### src/rtl/perf_uart_reporter.sv
// perf_uart_reporter: on a halt_flag rising edge or a report_req, snapshots the CPU
// status counters and sends them as a frame of UART 8N1 bytes on tx.
// Frame: SYNC_BYTE, cycle_count, instr_count, current_pc (each LSB byte first),
// flags {7'b0, halt}.
// Optional feature macro: CHECKSUM_EN appends the XOR of every byte after SYNC_BYTE.
module perf_uart_reporter #(
    parameter int          CLKS_PER_BIT = 868,
    parameter logic [7:0]  SYNC_BYTE    = 8'hA5
) (
    input  logic        clk,
    input  logic        rst,
    input  logic [31:0] cycle_count,
    input  logic [31:0] instr_count,
    input  logic [31:0] current_pc,
    input  logic        halt_flag,
    input  logic        report_req,
    output logic        tx,
    output logic        busy,
    output logic        done
);

`ifdef CHECKSUM_EN
    localparam int NBYTES = 15;
`else
    localparam int NBYTES = 14;
`endif

    localparam int             BW        = (CLKS_PER_BIT > 1) ? $clog2(CLKS_PER_BIT) : 1;
    localparam logic [BW-1:0]  BAUD_LAST = BW'(CLKS_PER_BIT - 1);
    localparam logic [3:0]     BYTE_LAST = 4'(NBYTES - 1);

    typedef enum logic [1:0] {
        S_IDLE,
        S_START,
        S_DATA,
        S_STOP
    } state_t;

    state_t         state_q, state_d;
    logic [BW-1:0]  baud_q, baud_d;
    logic [2:0]     bit_q, bit_d;
    logic [3:0]     byte_q, byte_d;
    logic           done_q, done_d;
    logic           halt_q;
    logic [31:0]    cyc_q, ins_q, pc_q;
    logic           flag_q;

    logic           trigger;
    logic           bit_end;
    logic           snap;
    logic [7:0]     cur_byte;

    assign trigger = report_req | (halt_flag & ~halt_q);
    assign bit_end = (baud_q == BAUD_LAST);

`ifdef CHECKSUM_EN
    logic [7:0] csum;
    assign csum = cyc_q[7:0] ^ cyc_q[15:8] ^ cyc_q[23:16] ^ cyc_q[31:24]
                ^ ins_q[7:0] ^ ins_q[15:8] ^ ins_q[23:16] ^ ins_q[31:24]
                ^ pc_q[7:0]  ^ pc_q[15:8]  ^ pc_q[23:16]  ^ pc_q[31:24]
                ^ {7'b0, flag_q};
`endif

    // State, counters, halt edge detector and the frame snapshot
    always_ff @(posedge clk) begin
        if (rst) begin
            state_q <= S_IDLE;
            baud_q  <= '0;
            bit_q   <= '0;
            byte_q  <= '0;
            done_q  <= 1'b0;
            halt_q  <= 1'b0;
            cyc_q   <= '0;
            ins_q   <= '0;
            pc_q    <= '0;
            flag_q  <= 1'b0;
        end else begin
            state_q <= state_d;
            baud_q  <= baud_d;
            bit_q   <= bit_d;
            byte_q  <= byte_d;
            done_q  <= done_d;
            halt_q  <= halt_flag;
            if (snap) begin
                cyc_q  <= cycle_count;
                ins_q  <= instr_count;
                pc_q   <= current_pc;
                flag_q <= halt_flag;
            end
        end
    end

    // Next-state logic: bit timing, bit/byte sequencing and snapshot strobe
    always_comb begin
        state_d = state_q;
        baud_d  = baud_q;
        bit_d   = bit_q;
        byte_d  = byte_q;
        done_d  = 1'b0;
        snap    = 1'b0;
        case (state_q)
            S_IDLE: begin
                if (trigger) begin
                    state_d = S_START;
                    baud_d  = '0;
                    bit_d   = '0;
                    byte_d  = '0;
                    snap    = 1'b1;
                end
            end
            S_START: begin
                if (bit_end) begin
                    baud_d  = '0;
                    bit_d   = '0;
                    state_d = S_DATA;
                end else begin
                    baud_d = baud_q + 1'b1;
                end
            end
            S_DATA: begin
                if (bit_end) begin
                    baud_d = '0;
                    if (bit_q == 3'd7) begin
                        state_d = S_STOP;
                    end else begin
                        bit_d = bit_q + 3'd1;
                    end
                end else begin
                    baud_d = baud_q + 1'b1;
                end
            end
            S_STOP: begin
                if (bit_end) begin
                    baud_d = '0;
                    if (byte_q == BYTE_LAST) begin
                        state_d = S_IDLE;
                        done_d  = 1'b1;
                    end else begin
                        state_d = S_START;
                        byte_d  = byte_q + 4'd1;
                    end
                end else begin
                    baud_d = baud_q + 1'b1;
                end
            end
            default: state_d = S_IDLE;
        endcase
    end

    // Byte selector: picks the frame byte addressed by byte_q from the snapshot
    always_comb begin
        cur_byte = 8'h00;
        case (byte_q)
            4'd0:  cur_byte = SYNC_BYTE;
            4'd1:  cur_byte = cyc_q[7:0];
            4'd2:  cur_byte = cyc_q[15:8];
            4'd3:  cur_byte = cyc_q[23:16];
            4'd4:  cur_byte = cyc_q[31:24];
            4'd5:  cur_byte = ins_q[7:0];
            4'd6:  cur_byte = ins_q[15:8];
            4'd7:  cur_byte = ins_q[23:16];
            4'd8:  cur_byte = ins_q[31:24];
            4'd9:  cur_byte = pc_q[7:0];
            4'd10: cur_byte = pc_q[15:8];
            4'd11: cur_byte = pc_q[23:16];
            4'd12: cur_byte = pc_q[31:24];
            4'd13: cur_byte = {7'b0, flag_q};
`ifdef CHECKSUM_EN
            4'd14: cur_byte = csum;
`endif
            default: cur_byte = 8'h00;
        endcase
    end

    // Output decode: line level per state, busy while framing, registered done pulse
    always_comb begin
        tx   = 1'b1;
        busy = (state_q != S_IDLE);
        done = done_q;
        case (state_q)
            S_START: tx = 1'b0;
            S_DATA:  tx = cur_byte[bit_q];
            S_STOP:  tx = 1'b1;
            default: tx = 1'b1;
        endcase
    end

endmodule

### config.mk
export PLATFORM = asap7
export DESIGN_NAME = perf_uart_reporter
export DESIGN_NICKNAME = d
export VERILOG_FILES = /design/src/rtl/perf_uart_reporter.sv
export SDC_FILE = /design/constraint.sdc
export NUM_CORES = 1
export LEC_CHECK = 0
export BUFFER_PORTS_ARGS = -buffer_cell BUFx2_ASAP7_75t_R
export CAP_MARGIN = 20
export CORE_ASPECT_RATIO = 1.75
export CORE_MARGIN = 2.5
export CORE_UTILIZATION = 57
export CORNER = TC
export DETAILED_ROUTE_END_ITERATION = 10
export PLACE_DENSITY = 0.84
export SYNTH_ARGS = -nofsm -noshare
export SYNTH_HDL_FRONTEND = slang
export SYNTH_SLANG_ARGS = --single-unit
### constraint.sdc
# times in ps, capacitances in fF
create_clock -name clk -period 398 [get_ports clk]
set_input_delay 59.7 -clock clk [delete_from_list [all_inputs] [get_ports clk]]
set_output_delay 59.7 -clock clk [all_outputs]
set_load 3 [all_outputs]
==> results of run 1 <==
## routing by layer
layer	share of wire, %	GRT usage (%)	vias up
M7	0	0	-
M6	0	0	0
M5	12	6.67	0
M4	9.0	3.45	135
M3	50	17.3	416
M2	29	13.3	3120
M1	-	-	2294
## timing repair
item                                    4_1_cts  5_1_grt
gates resized for setup                      10        0
endpoints found under the setup margin        1        1
setup buffers                                 9        0
hold buffers                                  1        0
endpoints found under the hold margin         1        0
pin swaps                                    15        4
cloned                                        1        0
## state kept, by name, indices dropped and copies added, names as in the netlist
signal and count:
baud_q 10, bit_q 3, byte_q 4, cyc_q 32, done 1, flag_q 1, halt_q 1, ins_q 32
pc_q 32, state_q 2
## area by class of cell
cell class | count | share of cell area, %
sequential | 118 | 35.6
inverter | 22 | 1.18
timing repair buffer | 137 | 11.4
clock inverter | 10 | 1.18
tap | 114 | 3.44
multi-input combinational | 380 | 42.1
clock buffer | 22 | 5.08
## cells by family after synthesis
kind of cell              after synthesis  synth area share (%)
AOI/OAI and AO/OA                     189                  28.7
buffers and inverters                  72                  6.81
xor gates and xnor gates                2                 0.399
and+or+nand+nor                       189                  21.3
DFF                                   118                  42.8
## through the flow
step	total power, mW	setup WS [ps]	instance area [sq um]
final	0.989	-73.4	96.7
after global routing	1.01	-83.5	96.7
after CTS	0.989	-70.0	96.7
after detailed placement	0.559	1.00	89.4
after global placement	0.558	5.70	89.4
after floorplan	0.530	36.5	80.5
## report_power, final
group          internal [mW]  switching [mW]
clock                  0.273           0.163
sequential             0.397          0.0324
combinational         0.0658          0.0581
total                  0.735           0.254
## placed cells by master, fill, tap and decap left out, types with 2 or more instances in the layout
cell type and count:
BUFx3_ASAP7_75t_R 26, NAND2x2_ASAP7_75t_R 2, AND4x1_ASAP7_75t_R 8, AO21x1_ASAP7_75t_R 17, OR3x1_ASAP7_75t_R 15, AND2x2_ASAP7_75t_R 12
AND3x1_ASAP7_75t_R 6, OA211x2_ASAP7_75t_R 97, INVx5_ASAP7_75t_R 6, OA22x2_ASAP7_75t_R 24, AO32x1_ASAP7_75t_R 2, OR2x2_ASAP7_75t_R 4
DFFHQNx1_ASAP7_75t_R 118, XNOR2x2_ASAP7_75t_R 2, BUFx4f_ASAP7_75t_R 2, BUFx2_ASAP7_75t_R 103, OR3x2_ASAP7_75t_R 6, BUFx24_ASAP7_75t_R 3
INVx1_ASAP7_75t_R 18, NOR2x1_ASAP7_75t_R 8, OA21x2_ASAP7_75t_R 8, OR4x1_ASAP7_75t_R 16, INVx3_ASAP7_75t_R 4, OAI22x1_ASAP7_75t_R 25
AOI211x1_ASAP7_75t_R 2, BUFx6f_ASAP7_75t_R 6, NAND2x1_ASAP7_75t_R 108, BUFx10_ASAP7_75t_R 18, AOI21x1_ASAP7_75t_R 10
## path summary, 6_finish.rpt
| path | start | to | slack, ps |
|---|---|---|---|
| max | byte_q[1] | tx | -73 |
| min | cycle_count[8] | cyc_q[8] | 7 |
| max reg2reg | state_q[1] | pc_q[3] | 76 |
| min reg2reg | baud_q[3] | baud_q[3] | 62 |
## worst reg2reg max path, stage delays in order, from the launching register on
cell and delay [ps]:
DFFHQNx1_ASAP7_75t_R 71, AND2x2_ASAP7_75t_R 46, NAND2x1_ASAP7_75t_R 44, BUFx10_ASAP7_75t_R 46, NAND2x1_ASAP7_75t_R 66, OA211x2_ASAP7_75t_R 43
==> flow_summary.rst, run 1 <==
.. list-table::
   :header-rows: 1

   * - Metric
     - Value
   * - Post-CTS clock slew at the launch and capture registers of the worst setup and hold paths
     - 15 ps
   * - Hold crit path type
     - primary input to flip-flop
   * - FILL cells
     - between 600 and 700
   * - Number of buffers added by the clock tree synthesis step
     - 17
   * - Worst skew pair latency
     - approximately 82 ps
   * - Number of I/O port buffers
     - about 100
   * - Share of synthesized registers carrying an async set or reset
     - 0%
   * - Die boundary width
     - 14.0 um
   * - Largest driver fanout on the critical path
     - 5
   * - Final min period
     - 471 ps
   * - Post-Layout Cell Count
     - 803
   * - Result of the run
     - finished, violations left
   * - Total die area
     - slightly below 300 sq um
   * - Cell with the most instances after synthesis
     - DFFHQNx1_ASAP7_75t_R
   * - Headroom to the max-slew limit
     - about 52%
   * - Ant diodes
     - 0
   * - Std-Cell Rows
     - 57
   * - Data arrival time of the critical path
     - between 400 and 500 ps
   * - Type of the worst setup path
     - flip-flop to output pin
   * - Slew of the pin with the lowest slew margin
     - roughly 150 ps
   * - Highest attainable clock frequency
     - ~2100 MHz
   * - Cell types with the highest counts after synthesis
     - DFFHQNx1_ASAP7_75t_R (118), NAND2x1_ASAP7_75t_R (108), OA211x2_ASAP7_75t_R (97), BUFx2_ASAP7_75t_R (36), OAI22x1_ASAP7_75t_R (25)
   * - Violations in the final reports
     - setup timing
   * - Bufs on Longest Clock Path
     - 2
   * - Number of global-route vias before repair
     - a little under 6,000
   * - Number of instances in the synthesized netlist
     - 570
   * - Master cell of the clock root buffer
     - BUFx4_ASAP7_75t_R
   * - First-pass iteration count of the detailed router
     - 4
   * - Period Utilization, post-route
     - 118%
   * - Cell taking the most area after synthesis
     - DFFHQNx1_ASAP7_75t_R
   * - Average vias per placed instance
     - 7.43
   * - Startpoint kind of the worst setup timing path
     - flip-flop
   * - Number of nets still failing antenna checks after routing
     - 0
   * - Clock tree from TritonCTS
     - done
   * - Pins Over Slew Limit
     - 0
   * - Kind of capture point of the worst setup path
     - output pin
   * - Hold_ws
     - between 7 and 8 ps
   * - Wire length reported by the detailed router
     - approximately 2000 um
   * - Total length of routed M3 wires
     - 1020 um
   * - Multi-input combinational cell area
     - roughly 41 sq um
   * - Post-Syn Area per Cell
     - 0.141 sq um
   * - Crit-path max cell delay
     - 58 ps
   * - Unrepaired setup endpoints after global routing
     - true
   * - Syn-to-layout area delta
     - 20.1%
   * - Number of nets in the finished design
     - a little under 800
   * - Final Worst Setup Slack
     - -73.4 ps
   * - Drt first-iter violations
     - 287
   * - Final hold viol count
     - 0
   * - Top-level port count
     - 103
   * - Starting utilization of the core area
     - 58.7%
   * - #FFs+latches synth
     - 118
   * - Largest cells by area after synthesis
     - DFFHQNx1_ASAP7_75t_R (43%), OA211x2_ASAP7_75t_R (14%), NAND2x1_ASAP7_75t_R (12%)
   * - Proportion of netlist area held by the largest area contributor
     - ~43%
   * - Net count of the mapped netlist
     - 670
   * - Cells on worst reg2reg path
     - 5
   * - Number of cells on the critical path
     - 11
   * - Largest net degree at the start of global routing
     - 80
   * - Leakage power of the design
     - 88.5 nW
   * - Global-route wire length before repair
     - 3040 um
   * - M2 wire length
     - between 500 and 600 um
   * - Max stage delay cell, worst path
     - DFFHQNx1_ASAP7_75t_R
   * - Final number of setup-violating endpoints
     - 1
   * - Cell count of the worst hold path
     - 2
   * - Post-synthesis cell type count
     - 35
   * - Routability-driven placement congestion ratio
     - between 0.6 and 0.7
   * - Crit path buf inv count
     - 4
   * - Max VDD drop
     - 3660 uV
   * - Die height
     - between 20 and 25 um
   * - Total Negative Setup Slacks
     - -73.4 ps
   * - Register area share after synthesis
     - 42.8%
   * - Post-Place Cells
     - between 700 and 800
   * - Post-synthesis instance area
     - 80.5 sq um
   * - Number of warnings issued by yosys
     - 1
   * - Core outline area
     - approximately 140 sq um
   * - Total length of routed M4 wires
     - about 180 um
   * - Worst clock skew
     - around 4.8 ps
   * - Number of H-tree levels
     - 4
   * - Number of sinks handled by clock tree synthesis
     - roughly 120
   * - Series of cell instances along the critical path
     - BUFx6f, INVx5, OR4x1, BUFx3, OA22x2, AND4x1, AND4x1, OAI22x1, OA22x2, OA21x2, BUFx6f
   * - Number of max-cap violations
     - 0
   * - Total area of sequential cells
     - approximately 34 sq um
   * - Number of DRC violations after detailed routing
     - 0
   * - Drt wl/cell
     - between 2 and 3 um
   * - Post-detail-place hpwl
     - between 1500 and 2000 um
   * - Utilization of the core after routing
     - 70.5%
   * - Share of cells above drive strength 1
     - about half
   * - Dominant synthesized flop cell
     - DFFHQNx1_ASAP7_75t_R
   * - Req. time, crit path
     - ~340 ps
   * - Kind of cell adding the most delay to the critical path
     - simple AND/OR/NAND/NOR gates
   * - Power per standard cell area
     - around 10,000 mW/mm^2
   * - Global-route congestion overflow total
     - 0
   * - All-Layer GR Usage
     - between 8 and 9%
   * - Vias after detailed routing
     - around 6,000
No activity file was read; power rests on OpenSTA's default activity.
==> inputs of run 2 (changes only) <==
--- a/config.mk
+++ b/config.mk
@@ -13,6 +13,8 @@
 export CORNER = TC
 export DETAILED_ROUTE_END_ITERATION = 10
 export PLACE_DENSITY = 0.84
+export SETUP_SLACK_MARGIN = 50.0
+export SKIP_LAST_GASP = 1
 export SYNTH_ARGS = -nofsm -noshare
 export SYNTH_HDL_FRONTEND = slang
 export SYNTH_SLANG_ARGS = --single-unit
==> run 2 against run 1 <==
  * The flow still finishes with violations (setup timing)
  * Combinational power about the same
  * Sequential share of layout area fell by 0.19 points
  * First-iteration DRC count up 1.4%
  * Critical path depth is the same
  * Worst setup slack worse by 2.1 ps
  * Register-to-register slack worse by 31 ps
  * Sequential power barely moved
  * Final area rose by 0.53%
  * Critical endpoint unchanged
  * Largest cell class unchanged
  * Largest power group is now sequential cells
==> flow_summary.rst, run 2 (same netlist as run 1, synthesis figures left out) <==
.. list-table::
   :header-rows: 1

   * - Metric
     - Value
   * - Max VDD drop
     - 4270 uV (+17%)
   * - Most common library cell in the layout ignoring fill and taps
     - DFFHQNx1_ASAP7_75t_R
   * - Std-Cell Rows
     - 57 (unchanged)
   * - Die boundary width
     - 14.0 um (unchanged)
   * - Leakage power of the design
     - 90.9 nW (+2.7%)
   * - R2r endpoint
     - ins_q[29]
   * - Clock tree from TritonCTS
     - done
   * - Cell count of the worst hold path
     - 2 (unchanged)
   * - Sequential fraction of design power
     - 43.7% (+0.3 points)
   * - Highest attainable clock frequency
     - 2110 MHz (-0.44%)
   * - Post-detail-place hpwl
     - 1570 um (about the same)
   * - Data arrival time of the critical path
     - 414 ps (+2 ps)
   * - Switching fraction of total power
     - 25.0% (-0.70 points)
   * - Part of the power in combinational logic
     - 12.8% (+0.3 points)
   * - Total Negative Setup Slacks
     - -75.5 ps (-2.07 ps)
   * - FILL cells
     - 655 (-4.1%)
   * - Total Power
     - 0.983 mW (-0.61%)
   * - Place WS
     - 5.17 ps (+4.17 ps)
   * - Number of nets in the finished design
     - 780 (+0.52%)
   * - Type of the worst setup path
     - flip-flop to output pin
   * - Routability-driven placement congestion ratio
     - 0.629 (+3.4%)
   * - Core outline area
     - 137 sq um (unchanged)
   * - Violations in the final reports
     - setup timing
   * - Source of the critical timing path
     - byte_q[0]
   * - Global-route congestion overflow total
     - 0 (unchanged)
   * - Ant diodes
     - 0 (unchanged)
   * - Number of H-tree levels
     - 4 (unchanged)
   * - Slew of the pin with the lowest slew margin
     - 285 ps (+132 ps)
   * - Number of max-cap violations
     - 0 (unchanged)
   * - Final hold viol count
     - 0 (unchanged)
   * - Pins Over Slew Limit
     - 0 (unchanged)
   * - Reg-to-reg slack, setup
     - 44 ps (-31 ps)
   * - Headroom to the max-slew limit
     - 10.9% (-41 points)
   * - Result of the run
     - finished, violations left
   * - Cells on worst reg2reg path
     - 5 (unchanged)
   * - Number of sinks handled by clock tree synthesis
     - 118 (unchanged)
   * - Top flop regs
     - cyc_q x32, ins_q x32, pc_q x32
   * - Number of global-route vias before repair
     - 5,817 (-0.43%)
   * - First-pass iteration count of the detailed router
     - 4 (unchanged)
   * - Master cell of the clock root buffer
     - BUFx4_ASAP7_75t_R
   * - Hold crit path type
     - primary input to flip-flop
   * - Top-level port count
     - 103 (unchanged)
   * - Worst skew pair latency
     - 83 ps (about the same)
   * - Int Pwr
     - 0.738 mW (+0.32%)
   * - Number of DRC violations after detailed routing
     - 0 (unchanged)
   * - Global-route wire length before repair
     - 3090 um (+1.7%)
   * - Largest net degree at the start of global routing
     - 112 (+40%)
   * - Final min period
     - 473 ps (+2.07 ps)
   * - All-Layer GR Usage
     - 8.49% (+0.19 points)
   * - Largest driver fanout on the critical path
     - 4 (-1)
   * - Number of I/O port buffers
     - 102 (unchanged)
   * - Number of nets still failing antenna checks after routing
     - 0 (unchanged)
   * - Terminating pin of the worst hold path
     - pc_q[24]
   * - Vias after detailed routing
     - 6,086 (+2.0%)
   * - Final Worst Setup Slack
     - -75.5 ps (-2.07 ps)
   * - Final number of setup-violating endpoints
     - 1 (unchanged)
   * - Worst clock skew
     - 5.05 ps (+0.273 ps)
   * - Top library cells by usage in the layout, fill and taps aside
     - DFFHQNx1_ASAP7_75t_R (118), NAND2x1_ASAP7_75t_R (108), BUFx2_ASAP7_75t_R (104)
   * - Die height
     - 20.7 um (unchanged)
   * - Utilization of the core after routing
     - 70.9% (+0.37 points)
   * - Starting utilization of the core area
     - 58.7% (unchanged)
   * - Period Utilization, post-route
     - 119% (+0.52 points)
   * - Unrepaired setup endpoints after global routing
     - true
   * - Switching power of the nets
     - 0.245 mW (-3.3%)
   * - Kind of capture point of the worst setup path
     - output pin
   * - Syn-to-layout area delta
     - 20.7%
   * - Drt first-iter violations
     - 291 (+1.4%)
   * - Clock network power share
     - 43.5% (-0.6 points)
   * - Hold_ws
     - 6.74 ps (-0.492 ps)
   * - Wire length reported by the detailed router
     - 2080 um (+2.1%)
   * - Reg-to-reg startpoint
     - state_q[1]
   * - HP Start
     - current_pc[24]
   * - Req. time, crit path
     - 338 ps (about the same)
   * - Share of cells above drive strength 1
     - 48.5% (+0.44 points)
   * - Bufs on Longest Clock Path
     - 2 (unchanged)
   * - Startpoint kind of the worst setup timing path
     - flip-flop
   * - Power per standard cell area
     - 10,100 mW/mm^2 (-1.1%)
   * - Post-CTS clock slew at the launch and capture registers of the worst setup and hold paths
     - 16 ps (about the same)
   * - Number of buffers added by the clock tree synthesis step
     - 17 (unchanged)
   * - Average vias per placed instance
     - 7.54 (+1.5%)
   * - Drt wl/cell
     - 2.58 um (+1.6%)
   * - Total die area
     - 290 sq um (unchanged)
run 2: cell types whose count changed in the layout (fill, tap and decap cells not counted), moves of 2 or more:
cell                delta
INVx3_ASAP7_75t_R      -2
BUFx3_ASAP7_75t_R      -2
BUFx6f_ASAP7_75t_R     +7
INVx5_ASAP7_75t_R      -3
BUFx10_ASAP7_75t_R     +2
run 2: timing repair:
action	in CTS	in global routing
setup endpoints to repair	1	1
hold buffers	1	0
resized for setup	10	0
setup buffers	10	1
pin swaps	8	5
endpoints found under the hold margin	1	0
run 2: power by group through the flow:
stage / Clock [mW] / Sequential, mW / Combinational (mW)
3_3_place_gp: 0 / 0.439 / 0.119
6_report: 0.428 / 0.430 / 0.126
3_5_place_dp: 0 / 0.438 / 0.121
5_1_grt: 0.442 / 0.430 / 0.130
4_1_cts: 0.430 / 0.429 / 0.123
2_1_floorplan: 0 / 0.430 / 0.0998
run 2: cell type report:
cell class / count / area [sq um] / area share (%)
Clock inverter: 6 / 0.583 / 0.600
Inverter: 22 / 1.20 / 1.23
Tap cell: 114 / 3.32 / 3.42
Multi-Input combinational cell: 380 / 40.7 / 41.9
Clock buffer: 26 / 5.15 / 5.30
Timing Repair Buffer: 141 / 11.8 / 12.2
Sequential cell: 118 / 34.4 / 35.4
run 2: worst max-delay path: stages, from the launching register on:
cell                  delay [ps]
DFFHQNx1_ASAP7_75t_R          63
BUFx3_ASAP7_75t_R             31
NAND2x2_ASAP7_75t_R           15
OR3x1_ASAP7_75t_R             24
BUFx6f_ASAP7_75t_R            22
OAI22x1_ASAP7_75t_R           12
OR4x1_ASAP7_75t_R             39
OR4x1_ASAP7_75t_R             36
AND3x1_ASAP7_75t_R            18
OA22x2_ASAP7_75t_R            25
OA21x2_ASAP7_75t_R            25
BUFx6f_ASAP7_75t_R            18
run 2: per-layer routing:
metal / track usage (%) / routed length (um) / vias up
M1: - / - / 2302
M2: 13.8 / 596 / 3217
M3: 17.5 / 1050 / 445
M4: 3.39 / 182 / 122
M5: 6.92 / 249 / 0
M6: 0 / 0 / 0
M7: 0 / 0 / -
run 2: per-stage QoR:
stage               area, sq um  std cells
floorplan                  80.5        570
global placement           89.9        763
global route               97.2        807
CTS                        97.0        806
detailed placement         89.9        763
finish                     97.2        807
run 2: worst max path at each step:
stage,end,depth (start not counted)
2_1_floorplan,tx,10
3_3_place_gp,tx,10
3_5_place_dp,tx,10
4_1_cts,tx,11
5_1_grt,tx,10
6_report,tx,11
==> inputs of run 3 (changes only) <==
--- a/config.mk
+++ b/config.mk
@@ -12,7 +12,7 @@
 export CORE_UTILIZATION = 57
 export CORNER = TC
 export DETAILED_ROUTE_END_ITERATION = 10
-export PLACE_DENSITY = 0.84
+export PLACE_DENSITY = 0.82
 export SETUP_SLACK_MARGIN = 50.0
 export SKIP_LAST_GASP = 1
 export SYNTH_ARGS = -nofsm -noshare
==> run 3 against run 2 <==
  * The run still ends with setup timing unresolved
  * Largest power group is now the clock network
  * Worst hold slack got worse by 0.058 ps
  * Global-route usage barely moved
  * Critical endpoint unchanged
  * Non-clock buffer count fell by 5
  * Final cell count fell by 0.62%
  * Via count barely moved
==> flow_summary.rst, run 3 (same netlist as run 1, synthesis figures left out) <==
.. list-table::
   :header-rows: 1

   * - Metric
     - Value
   * - Die boundary width
     - 14.0 um (unchanged)
   * - First-pass iteration count of the detailed router
     - 8 (+4)
   * - Most common library cell in the layout ignoring fill and taps
     - DFFHQNx1_ASAP7_75t_R
   * - Final number of setup-violating endpoints
     - 1 (unchanged)
   * - Top Usage Layer GRT
     - M3
   * - Routability-driven placement congestion ratio
     - 0.607 (-3.4%)
   * - Data arrival time of the critical path
     - 412 ps (about the same)
   * - Placed Instance Area
     - 89.6 sq um (-0.26%)
   * - Drt wl/cell
     - 2.59 um (+0.48%)
   * - Power per standard cell area
     - 10,300 mW/mm^2 (+1.5%)
   * - Worst skew pair latency
     - 83 ps (about the same)
   * - Number of H-tree levels
     - 4 (unchanged)
   * - Highest attainable clock frequency
     - 2120 MHz (+0.29%)
   * - Type of the worst setup path
     - flip-flop to output pin
   * - Period Utilization, post-route
     - 119% (-0.35 points)
   * - Worst clock skew
     - 4.44 ps (-0.617 ps)
   * - Final Worst Setup Slack
     - -74.1 ps (+1.37 ps)
   * - Wire length reported by the detailed router
     - 2080 um (-0.14%)
   * - Drt first-iter violations
     - 249 (-14%)
   * - FILL cells
     - 642 (-2.0%)
   * - Violations in the final reports
     - setup timing
   * - Number of DRC violations after detailed routing
     - 0 (unchanged)
   * - Startpoint kind of the worst setup timing path
     - flip-flop
   * - Unrepaired setup endpoints after global routing
     - true
   * - Number of global-route vias before repair
     - 5,747 (-1.2%)
   * - All-Layer GR Usage
     - 8.51% (+0.027 points)
   * - Largest net degree at the start of global routing
     - 86 (-23%)
   * - Number of sinks handled by clock tree synthesis
     - 118 (unchanged)
   * - Share of cells above drive strength 1
     - 48.3% (-0.23 points)
   * - Result of the run
     - finished, violations left
   * - Total die area
     - 290 sq um (unchanged)
   * - Average vias per placed instance
     - 7.58 (+0.56%)
   * - M4 global-route usage
     - 3.54% (+0.15 points)
   * - Top library cells by usage in the layout, fill and taps aside
     - DFFHQNx1_ASAP7_75t_R (118), NAND2x1_ASAP7_75t_R (108), BUFx2_ASAP7_75t_R (103)
   * - Core outline area
     - 137 sq um (unchanged)
   * - Leakage power of the design
     - 89.1 nW (-2.0%)
   * - Number of max-cap violations
     - 0 (unchanged)
   * - Number of buffers added by the clock tree synthesis step
     - 17 (unchanged)
   * - Largest driver fanout on the critical path
     - 8 (+4)
   * - Bufs on Longest Clock Path
     - 2 (unchanged)
   * - Master cell of the clock root buffer
     - BUFx4_ASAP7_75t_R
   * - Number of nets still failing antenna checks after routing
     - 0 (unchanged)
   * - M2 demand-to-capacity share in global routing
     - 14.0% (+0.26 points)
   * - Cells on worst reg2reg path
     - 5 (unchanged)
   * - Cell count of the worst hold path
     - 2 (unchanged)
   * - Number of nets in the finished design
     - 775 (-0.64%)
   * - Clock tree from TritonCTS
     - done
   * - Top flop regs
     - cyc_q x32, ins_q x32, pc_q x32
   * - Max VDD drop
     - 3500 uV (-18%)
   * - Req. time, crit path
     - 338 ps (about the same)
   * - Global-route wire length before repair
     - 3100 um (+0.45%)
   * - Ant diodes
     - 0 (unchanged)
   * - Slew of the pin with the lowest slew margin
     - 152 ps (-133 ps)
   * - Std-Cell Rows
     - 57 (unchanged)
   * - Kind of capture point of the worst setup path
     - output pin
   * - Top-level port count
     - 103 (unchanged)
   * - Final hold viol count
     - 0 (unchanged)
   * - Post-CTS clock slew at the launch and capture registers of the worst setup and hold paths
     - 16 ps (about the same)
   * - Vias after detailed routing
     - 6,082 (-0.066%)
   * - Pins Over Slew Limit
     - 0 (unchanged)
   * - Post-detail-place hpwl
     - 1580 um (+0.54%)
   * - Starting utilization of the core area
     - 58.7% (unchanged)
   * - GR Layer Usage M3
     - 17.2% (-0.27 points)
   * - Syn-to-layout area delta
     - 20.2%
   * - Hold crit path type
     - primary input to flip-flop
   * - Global-route congestion overflow total
     - 0 (unchanged)
   * - Final non-filler cell area
     - 96.7 sq um (-0.47%)
   * - Die height
     - 20.7 um (unchanged)
   * - Total Power
     - 0.993 mW (+0.99%)
   * - Number of I/O port buffers
     - 102 (unchanged)
   * - Final min period
     - 472 ps (-1.37 ps)
   * - Headroom to the max-slew limit
     - 52.5% (+42 points)
-- run 3: cell types whose count changed in the layout (fill, tap and decap cells not counted), sizes merged --
cell  delta
BUF      -8
INV      +3
-- run 3: worst max-delay path: stages, from the launching register on --
cell and delay (ps):
DFFHQNx1_ASAP7_75t_R 53, BUFx6f_ASAP7_75t_R 27, NAND2x2_ASAP7_75t_R 19, OR3x2_ASAP7_75t_R 33, OAI22x1_ASAP7_75t_R 17, OR4x1_ASAP7_75t_R 36
OR4x1_ASAP7_75t_R 37, AO32x1_ASAP7_75t_R 31, OA22x2_ASAP7_75t_R 27, OA21x2_ASAP7_75t_R 26, BUFx6f_ASAP7_75t_R 18
-- run 3: through the flow --
stage	worst slack [ps]	TNS (ps)	hold slack (ps)	utilization [%]	instances
3_3_place_gp	9.58	0	63.1	65.4	759
6_report	-74.1	-74.1	6.68	70.5	802
5_1_grt	-79.4	-79.4	2.97	70.5	802
2_1_floorplan	41.0	0	58.7	-	570
3_5_place_dp	4.62	0	64.0	65.4	759
4_1_cts	-67.3	-67.3	6.14	70.5	802
-- run 3: cell type report --
| class | instances | area, sq um | area share, % |
|---|---|---|---|
| multi-input combinational | 380 | 40.7 | 42.1 |
| sequential | 118 | 34.4 | 35.6 |
| timing repair buffer | 136 | 11.3 | 11.6 |
| clock buffer | 23 | 4.93 | 5.10 |
| tap | 114 | 3.32 | 3.44 |
| inverter | 22 | 1.18 | 1.22 |
| clock inverter | 9 | 0.919 | 0.950 |
-- run 3: metal layers --
metal	wire [um]	part of all wire, %
M4	194	9.3
M5	265	13
M7	0	0
M3	1030	49
M6	0	0
M2	594	29
-- run 3: timing repair --
item | in CTS | in global routing
setup buffers | 10 | 0
gates resized for setup | 13 | 0
hold endpoints to repair | 1 | 0
hold buffers | 1 | 0
setup endpoints to repair | 1 | 1
pin swaps | 11 | 3
-- run 3: worst paths after layout --
check | start | endpoint | slack, ps
worst min register to register | baud_q[3] | baud_q[3] | 65
worst max-delay path | byte_q[1] | tx | -74
worst min-delay path | cycle_count[13] | cyc_q[13] | 7
worst max register to register | state_q[1] | cyc_q[29] | 61
-- run 3: power breakdown --
| part | internal [mW] | switching (mW) |
|---|---|---|
| sequential | 0.397 | 0.0325 |
| clock | 0.273 | 0.166 |
| combinational | 0.0670 | 0.0582 |
| total | 0.737 | 0.256 |
